<file path="config.mk">
export PLATFORM = asap7
export DESIGN_NAME = ac_bank_arbiter
export DESIGN_NICKNAME = d
export VERILOG_FILES = /design/src/rtl/ac_bank_arbiter_pkg.sv /design/src/rtl/ac_cell_bank.sv /design/src/rtl/ac_bank_arbiter.sv
export SDC_FILE = /design/constraint.sdc
export NUM_CORES = 1
export LEC_CHECK = 0
export BUFFER_PORTS_ARGS = -buffer_cell BUFx2_ASAP7_75t_R
export CORE_MARGIN = 1
export CORE_UTILIZATION = 30
export CORNER = WC
export CTS_BUF_LIST = BUFx8_ASAP7_75t_R
export DETAILED_ROUTE_END_ITERATION = 8
export SETUP_SLACK_MARGIN = 40.0
export SLEW_MARGIN = 5
export SYNTH_ARGS = -nofsm -noshare
export SYNTH_HDL_FRONTEND = slang
export SYNTH_SLANG_ARGS = --single-unit
</file>
<file path="constraint.sdc">
# times in ps, capacitances in fF
create_clock -name clk -period 730 [get_ports clk]
set_input_delay 219 -clock clk [delete_from_list [all_inputs] [get_ports clk]]
set_output_delay 219 -clock clk [all_outputs]
set_load 2 [all_outputs]
</file>
<file path="src/rtl/ac_bank_arbiter_pkg.sv">
// Shared types for the ac bank arbiter: operation codes, arbiter states and
// the mapping from a requester operation to the ac cell input pair.
package ac_pkg;

  typedef enum logic [1:0] {
    OP_HOLD   = 2'b00,
    OP_SET    = 2'b01,
    OP_CLEAR  = 2'b10,
    OP_TOGGLE = 2'b11
  } op_t;

  typedef enum logic [1:0] {
    IDLE = 2'b00,
    OWN0 = 2'b01,
    OWN1 = 2'b10
  } arb_state_t;

  // Returns {a,c}; 11 is the only pair that leaves a cell untouched.
  function automatic logic [1:0] op_to_ac(input op_t op);
    logic [1:0] ac;
    ac = 2'b11;
    case (op)
      OP_HOLD:   ac = 2'b11;
      OP_SET:    ac = 2'b00;
      OP_CLEAR:  ac = 2'b01;
      OP_TOGGLE: ac = 2'b10;
      default:   ac = 2'b11;
    endcase
    return ac;
  endfunction

endpackage

</file>
<file path="src/rtl/ac_cell_bank.sv">
// Bank of WIDTH ac flip-flops: 00 set, 01 clear, 10 toggle, 11 hold.
// Cells clear asynchronously on rst.
module ac_cell_bank #(
  parameter int WIDTH = 4
) (
  input  logic             clk,
  input  logic             rst,
  input  logic [WIDTH-1:0] a_bus,
  input  logic [WIDTH-1:0] c_bus,
  output logic [WIDTH-1:0] q
);

  always_ff @(posedge clk or posedge rst) begin
    if (rst) begin
      q <= '0;
    end else begin
      for (int i = 0; i < WIDTH; i++) begin
        case ({a_bus[i], c_bus[i]})
          2'b00:   q[i] <= 1'b1;
          2'b01:   q[i] <= 1'b0;
          2'b10:   q[i] <= ~q[i];
          default: q[i] <= q[i];
        endcase
      end
    end
  end

endmodule

</file>
<file path="src/rtl/ac_bank_arbiter.sv">
// Round-robin arbiter sharing one ac cell bank between two requesters, with
// an optional lock that holds ownership for a burst bounded by MAX_LOCK.
module ac_bank_arbiter
  import ac_pkg::*;
#(
  parameter int WIDTH    = 4,
  parameter int MAX_LOCK = 8
) (
  input  logic             clk,
  input  logic             rst,
  input  logic             req0,
  input  logic [1:0]       op0,
  input  logic [WIDTH-1:0] mask0,
  input  logic             lock0,
  input  logic             req1,
  input  logic [1:0]       op1,
  input  logic [WIDTH-1:0] mask1,
  input  logic             lock1,
  output logic             gnt0,
  output logic             gnt1,
  output logic [WIDTH-1:0] a_bus,
  output logic [WIDTH-1:0] c_bus,
  output logic [WIDTH-1:0] q,
  output logic             locked
);

  localparam int CNT_W = $clog2(MAX_LOCK + 1);
  localparam logic [CNT_W-1:0] CNT_MAX = CNT_W'(MAX_LOCK);
  localparam logic [CNT_W-1:0] CNT_ONE = CNT_W'(1);

  arb_state_t       state;
  logic             last;
  logic [CNT_W-1:0] lock_cnt;
  logic             timeout;

  logic [1:0]       sel_op;
  logic [WIDTH-1:0] sel_mask;
  logic [1:0]       sel_ac;

  // Grants are gated by rst so the bank sees a clean hold while reset is held.
  always_comb begin
    gnt0 = 1'b0;
    gnt1 = 1'b0;
    if (!rst) begin
      case (state)
        IDLE: begin
          gnt0 = req0 & (~req1 | last);
          gnt1 = req1 & (~req0 | ~last);
        end
        OWN0:    gnt0 = req0;
        OWN1:    gnt1 = req1;
        default: ;
      endcase
    end
  end

  always_comb begin
    sel_op   = gnt1 ? op1 : op0;
    sel_mask = gnt0 ? mask0 : (gnt1 ? mask1 : '0);
    sel_ac   = op_to_ac(op_t'(sel_op));
    a_bus    = '1;
    c_bus    = '1;
    for (int i = 0; i < WIDTH; i++) begin
      if (sel_mask[i]) begin
        a_bus[i] = sel_ac[1];
        c_bus[i] = sel_ac[0];
      end
    end
  end

  assign timeout = (lock_cnt == CNT_MAX);

  always_ff @(posedge clk or posedge rst) begin
    if (rst) begin
      state    <= IDLE;
      last     <= 1'b1;
      lock_cnt <= '0;
      locked   <= 1'b0;
    end else begin
      case (state)
        IDLE: begin
          if (gnt0) begin
            last <= 1'b0;
            if (lock0) begin
              state    <= OWN0;
              lock_cnt <= CNT_ONE;
              locked   <= 1'b1;
            end
          end else if (gnt1) begin
            last <= 1'b1;
            if (lock1) begin
              state    <= OWN1;
              lock_cnt <= CNT_ONE;
              locked   <= 1'b1;
            end
          end
        end
        OWN0: begin
          // A timed-out owner is recorded as last so the other side wins next.
          if (gnt0 || timeout) last <= 1'b0;
          if (!lock0 || timeout) begin
            state    <= IDLE;
            lock_cnt <= '0;
            locked   <= 1'b0;
          end else begin
            lock_cnt <= lock_cnt + CNT_ONE;
          end
        end
        OWN1: begin
          if (gnt1 || timeout) last <= 1'b1;
          if (!lock1 || timeout) begin
            state    <= IDLE;
            lock_cnt <= '0;
            locked   <= 1'b0;
          end else begin
            lock_cnt <= lock_cnt + CNT_ONE;
          end
        end
        default: begin
          state    <= IDLE;
          lock_cnt <= '0;
          locked   <= 1'b0;
        end
      endcase
    end
  end

  ac_cell_bank #(
    .WIDTH(WIDTH)
  ) u_bank (
    .clk  (clk),
    .rst  (rst),
    .a_bus(a_bus),
    .c_bus(c_bus),
    .q    (q)
  );

endmodule

</file>
-- Yosys cells after proc, flatten, opt, wreduce, memory -nomap -nowiden
Cells that the tools add are included.
- reductions and logical operators: 20
- bitwise logic cells: 11
- order comparisons: 0
- mux-type cells: 46
- $mul: 0
- add/subtract/negate cells: 1
- divide/modulo/power cells: 0
- equality and inequality tests: 21
- shift operators: 0
- operators with widths (operator ; number):
    $mux W4 ; 8
    $mux W1 ; 20
    $pmux W1 S3 ; 6
    $reduce_bool A3 Y1 ; 5
    $eq A2 B2 Y1 const B ; 7
    $mux W2 ; 7
    $eq A2 B1 Y1 const B ; 6
    $logic_not A2 Y1 ; 6
    $pmux W4 S3 ; 1
    $ne A3 B3 Y1 const B ; 3
    $ne A2 B2 Y1 const B ; 4
    $pmux W2 S4 ; 1
    $not A1 Y1 ; 7
    $pmux W2 S3 ; 1
    $reduce_and A5 Y1 ; 1
    $add A4 B1 Y4 const B ; 1
    $eq A4 B4 Y1 const B ; 1
    $logic_or A1 B1 Y1 ; 4
    $pmux W1 S2 ; 2
    $reduce_and A4 Y1 ; 1
    $reduce_and A3 Y1 ; 1
    $and A1 B1 Y1 ; 2
    $logic_not A1 Y1 ; 2
    $or A1 B1 Y1 ; 2
- logic and storage cells: 107
- input bits: 18
- register bits after elaboration: 12
- bits in writable memories: 0
- output and inout port bits: 15
- memories: 0
- ROM bits: 0
- bits in latches: 0

-- Depth between registers and ports, before layout
- depth in word-level cells: 11
- gate-level depth with buffers: 8
- mapped depth without buffers: 5

-- Hierarchy
Synthesis repeated with hierarchy kept, for this count alone.
- cell total of the unflattened synthesis: 97
- area total of the unflattened synthesis: 13.035 µm²
- by module, submodules not included (module ; cells an instance ; area an instance (µm²) ; sequential area each (µm²) ; times used):
    ac_bank_arbiter ; 79 ; 9.798 ; 3.033 ; 1
    ac_cell_bank ; 18 ; 3.237 ; 1.516 ; 1

-- Worst setup path after synthesis
Ideal clock, no wire load.
- path kind: input port to output port
- start point: input port rst
- end point: output port c_bus[2]
- buffers on the path: 2
- data arrival time: 463.8 ps
- stages on the path: 7
- slack: 47.2 ps
- data required time: 511.0 ps
- path through: INVx2 > OA211x2 > BUFx6f > BUFx12f > NAND2x1 > NAND2x1 > NAND2x1
- word-level cells in the longest chain between the ends: 5
- elaborated cells between the ends (all ways): 11
- those cells by class: 3 x eq/ne; 7 x mux; 1 x reduce/logical
- RTL lines (item ; RTL line ; text):
    start: declaration ; ac_bank_arbiter.sv:10 ; input logic rst,
    $mux W1 (*) ; ac_bank_arbiter.sv:44 ; if (!rst) begin
    net gnt1 ; ac_bank_arbiter.sv:20 ; output logic gnt1,
    $mux W2 ; ac_bank_arbiter.sv:58 ; sel_op = gnt1 ? op1 : op0;
    $eq A2 B2 Y1 (tied with other cells) ; ac_bank_arbiter_pkg.sv:22 ; case (op)
    $pmux W2 S4 ; ac_bank_arbiter_pkg.sv:22 ;
    $mux W1 (*) ; ac_bank_arbiter.sv:64 ; if (sel_mask[i]) begin
    end: declaration ; ac_bank_arbiter.sv:22 ; output logic [WIDTH-1:0] c_bus,
Mark *: on every way through the listed nets, which the timed path passes. The rest lies on a longest branch.

-- Worst setup path in the final report
- start point: input port req1
- end point: output port c_bus[1]
- word-level cells in the longest chain between the ends: 7
- elaborated cells between the ends (all ways): 17
- those cells by class: 3 x eq/ne; 9 x mux; 4 x bitwise; 1 x reduce/logical
- RTL lines (item ; RTL line ; text):
    start: declaration ; ac_bank_arbiter.sv:15 ; input logic req1,
    $and A1 B1 Y1 / $not A1 Y1 (equally long branches) ; ac_bank_arbiter.sv:48, ac_bank_arbiter.sv:47 ;
    $pmux W1 S2 / $or A1 B1 Y1 (equally long branches) ; ac_bank_arbiter.sv:45, ac_bank_arbiter.sv:47 ;
    $mux W1 / $and A1 B1 Y1 (equally long branches) ; ac_bank_arbiter.sv:44, ac_bank_arbiter.sv:47 ;
    $mux W2 / $pmux W1 S2 (equally long branches) ; ac_bank_arbiter.sv:58, ac_bank_arbiter.sv:45 ;
    $eq A2 B2 Y1 (tied with other cells) ; ac_bank_arbiter_pkg.sv:22 ;
    $pmux W2 S4 / $mux W4 (equally long branches) ; ac_bank_arbiter_pkg.sv:22, ac_bank_arbiter.sv:59 ;
    $mux W1 (*) ; ac_bank_arbiter.sv:64 ;
Mark *: on every way between the ends. The rest lies on a longest branch, timed or not.

==> flow_summary.ini <==
[status]
run_status = completed

[logic_synthesis]
yosys_most_used_dff = DFFASRHQNx1_ASAP7_75t_R
yosysSeqAreaShare_pct = 33.3
synth.cell_area_um2 = 13.7
netlist_instances = 105
synth-warning-count = 1
async_reset_ff_share_pct = 100
ys_seq_elements = 12
yosysUniqueCellTypes = 32
avgSynthCellArea_um2 = 0.130

[placement]
gp_congestion = 0.530
pre_cts_ws_ps = 12.8
dpl.hpwl_um = 224
dpl.cell_count = 192
placedInstanceArea_um2 = 17.3
placement.io_buffers = 32

[final_layout]
post_layout_net_count = 170
drive_above_1_share_pct = 45.0
summed_area_of_non_filler_cells_in_the_final_layout_um2 = 18.5
fin_util_pct = 42.6
mostFrequentLayoutCells = BUFx2_ASAP7_75t_R (34), INVx1_ASAP7_75t_R (15), DFFASRHQNx1_ASAP7_75t_R (12), TIEHIx1_ASAP7_75t_R (12), NAND2x1_ASAP7_75t_R (11)
antenna_cells = 0
instances_no_fill = 199
area_growth_syn_to_layout_pct = 35.2
multi_input_comb_area_um2 = 7.76
layout.area.seq_um2 = 4.55
fillCellCount = 227
layout_commonest_cell = BUFx2_ASAP7_75t_R

[global_route]
first_global_vias = 1094
grt.m3_usage_pct = 8.46
groute.layer.m2.usage_pct = 11.1
grt_util_all_layers_pct = 4.77
grt-busiest-layer = M2
wire_length_of_the_first_global_routing_pass_um = 477
grt_overflow = 0
gr-usage-m4_pct = 1.93
grt_max_degree = 13

[routing]
initialDrtViolationCount = 21
drt_drc_violations_left = 0
route.detailed.wl_per_inst_um = 1.41
m3RoutedLength_um = 118
overall_routed_net_length_um = 280
antenna_violating_nets_post_route = 0
detailedRoute.firstPassIterationCount = 3
detailroute.via_count = 1121
viasPerCell = 5.63
m2_length_um = 119
wl_m4_um = 30

[cts]
max-clock-path-buffers = 2
htree_num_levels = 1
clk_root_buffer_cell = BUFx8_ASAP7_75t_R
clkSinkCount = 12
worst_skew_late_latency_ps = 60
numCtsBuffers = 3
tritoncts = built
clk_pin_slew_worst_paths_ps = 18

[floorplan]
die_area_um2 = 76.5
core_area_um2 = 43.4
floorplan.io_pins = 33
initial_core_util_pct = 31.5
die_width_um = 8.75
die-height_um = 8.75
placement_rows = 24

[worst_setup_path]
crit_slowest_cell = OA211x2_ASAP7_75t_R
worst_path_largest_cell_delay_ps = 66
critical_path_buf_inv_count = 2
timing.critical_path.from_type = input port
timing.critical_path.arrival_ps = 464
crit_required_ps = 511
critPathTopFamily = compound AO/OA/AOI/OAI gates
path_max_fanout = 5
crit_path_cell_trace = BUFx3 -> AND2x4 -> OA211x2 -> OR2x2 -> AO21x1 -> BUFx2
crit_path_end_kind = output pin
worstSetupPathType = input port to output pin

[pwr]
p_leak_uw = 0.179
irDropWorstVdd_uv = 894
p_per_area_nw_per_um2 = 4880

[sta]
timing_max_transition_violations_final = 0
rsz0062_at_grt = no
max_slew_margin_pct = 69.0
layout_min_cycle_time_ps = 683
max_slew.worst_pin.slew_ps = 99.2
timing.final.hold_violations = 0
fmax_mhz = 1460
final-setup-viol-count = 0
fin_ws_ps = 46.9
layout_worst_path_cycle_share_pct = 93.6
setup_skew_ps = 1.62
setup_total_negative_slack_ps = 0

[flow_run]
max_cap_violation_count = 0

[hold_path]
min-delay-path-class = flop to flop
==> cells by family after synthesis <==
group,after synthesis,synth area share (%)
AOI/OAI and AO/OA,34,30.5
and+or+nand+nor,32,21.9
buffers and inverters,24,11.6
DFF,12,33.3
xor gates and xnor gates,2,2.35
other,1,0.320
==> Yosys cell counts, drive strengths merged, types with 2 or more instances <==
cell	n	area [um^2]
AO21	7	0.612
AO32	2	0.233
OAI21	3	0.350
INV	16	0.714
AND4	2	0.204
OA21	4	0.408
DFFASRHQN	12	4.55
NAND2	13	1.14
OA211	2	0.233
NOR2	3	0.262
AOI22	3	0.437
AO22	6	0.816
OR2	3	0.262
AO221	3	0.437
AND2	6	0.642
AND3	3	0.262
BUF	8	0.875
==> registers in the layout (all words and copies together), names as in the netlist <==
name / count
locked: 1
state: 2
last: 1
u_bank.q: 4
lock_cnt: 4
==> power by group <==
part	leakage (uW)	switching (uW)	internal, uW
clock network	0.0132	5.39	14.5
logic	0.139	21.7	20.1
registers	0.0267	6.36	21.9
total	0.179	33.5	56.5
==> worst paths after layout <==
check | start | to | slack [ps] | cells after the start
hold reg to reg | u_bank.q[1] | u_bank.q[1] | 94 | 1
min in group asynchronous | rst | u_bank.q[1] | 207 | 3
setup reg to reg | state[0] | u_bank.q[3] | 288 | 7
setup / recovery | req1 | c_bus[1] | 47 | 6
hold / removal | u_bank.q[1] | u_bank.q[1] | 94 | 1
max in group asynchronous | rst | last | 468 | 3
==> metrics by stage <==
stage | total power (uW) | hold WS (ps)
global route | 93.7 | 97.9
floorplan | 61.9 | 87.0
finish | 90.1 | 93.7
CTS | 89.7 | 93.2
detailed placement | 68.6 | 92.2
global placement | 68.0 | 92.2
==> metal layers <==
metal  part of all wire, %  vias up
M7                       0        -
M6                       0        0
M5                     3.9        0
M4                      11       12
M3                      42       62
M2                      43      604
M1                       -      443
==> repair_timing <==
item | in CTS | in global routing
cloned | 1 | 0
gates resized for setup | 4 | 5
hold buffers | 0 | 0
endpoints found under the setup margin | 8 | 8
pin swaps | 3 | 4
setup buffers | 1 | 1
==> layout make-up <==
class	count	share of cell area (%)
Clock buffer	4	3.79
Inverter	16	3.87
Multi-Input combinational cell	69	42.0
Sequential cell	12	24.6
Tap cell	48	7.58
Tie cell	12	2.84
Timing Repair Buffer	38	15.3
No activity file was read; power rests on OpenSTA's default activity.
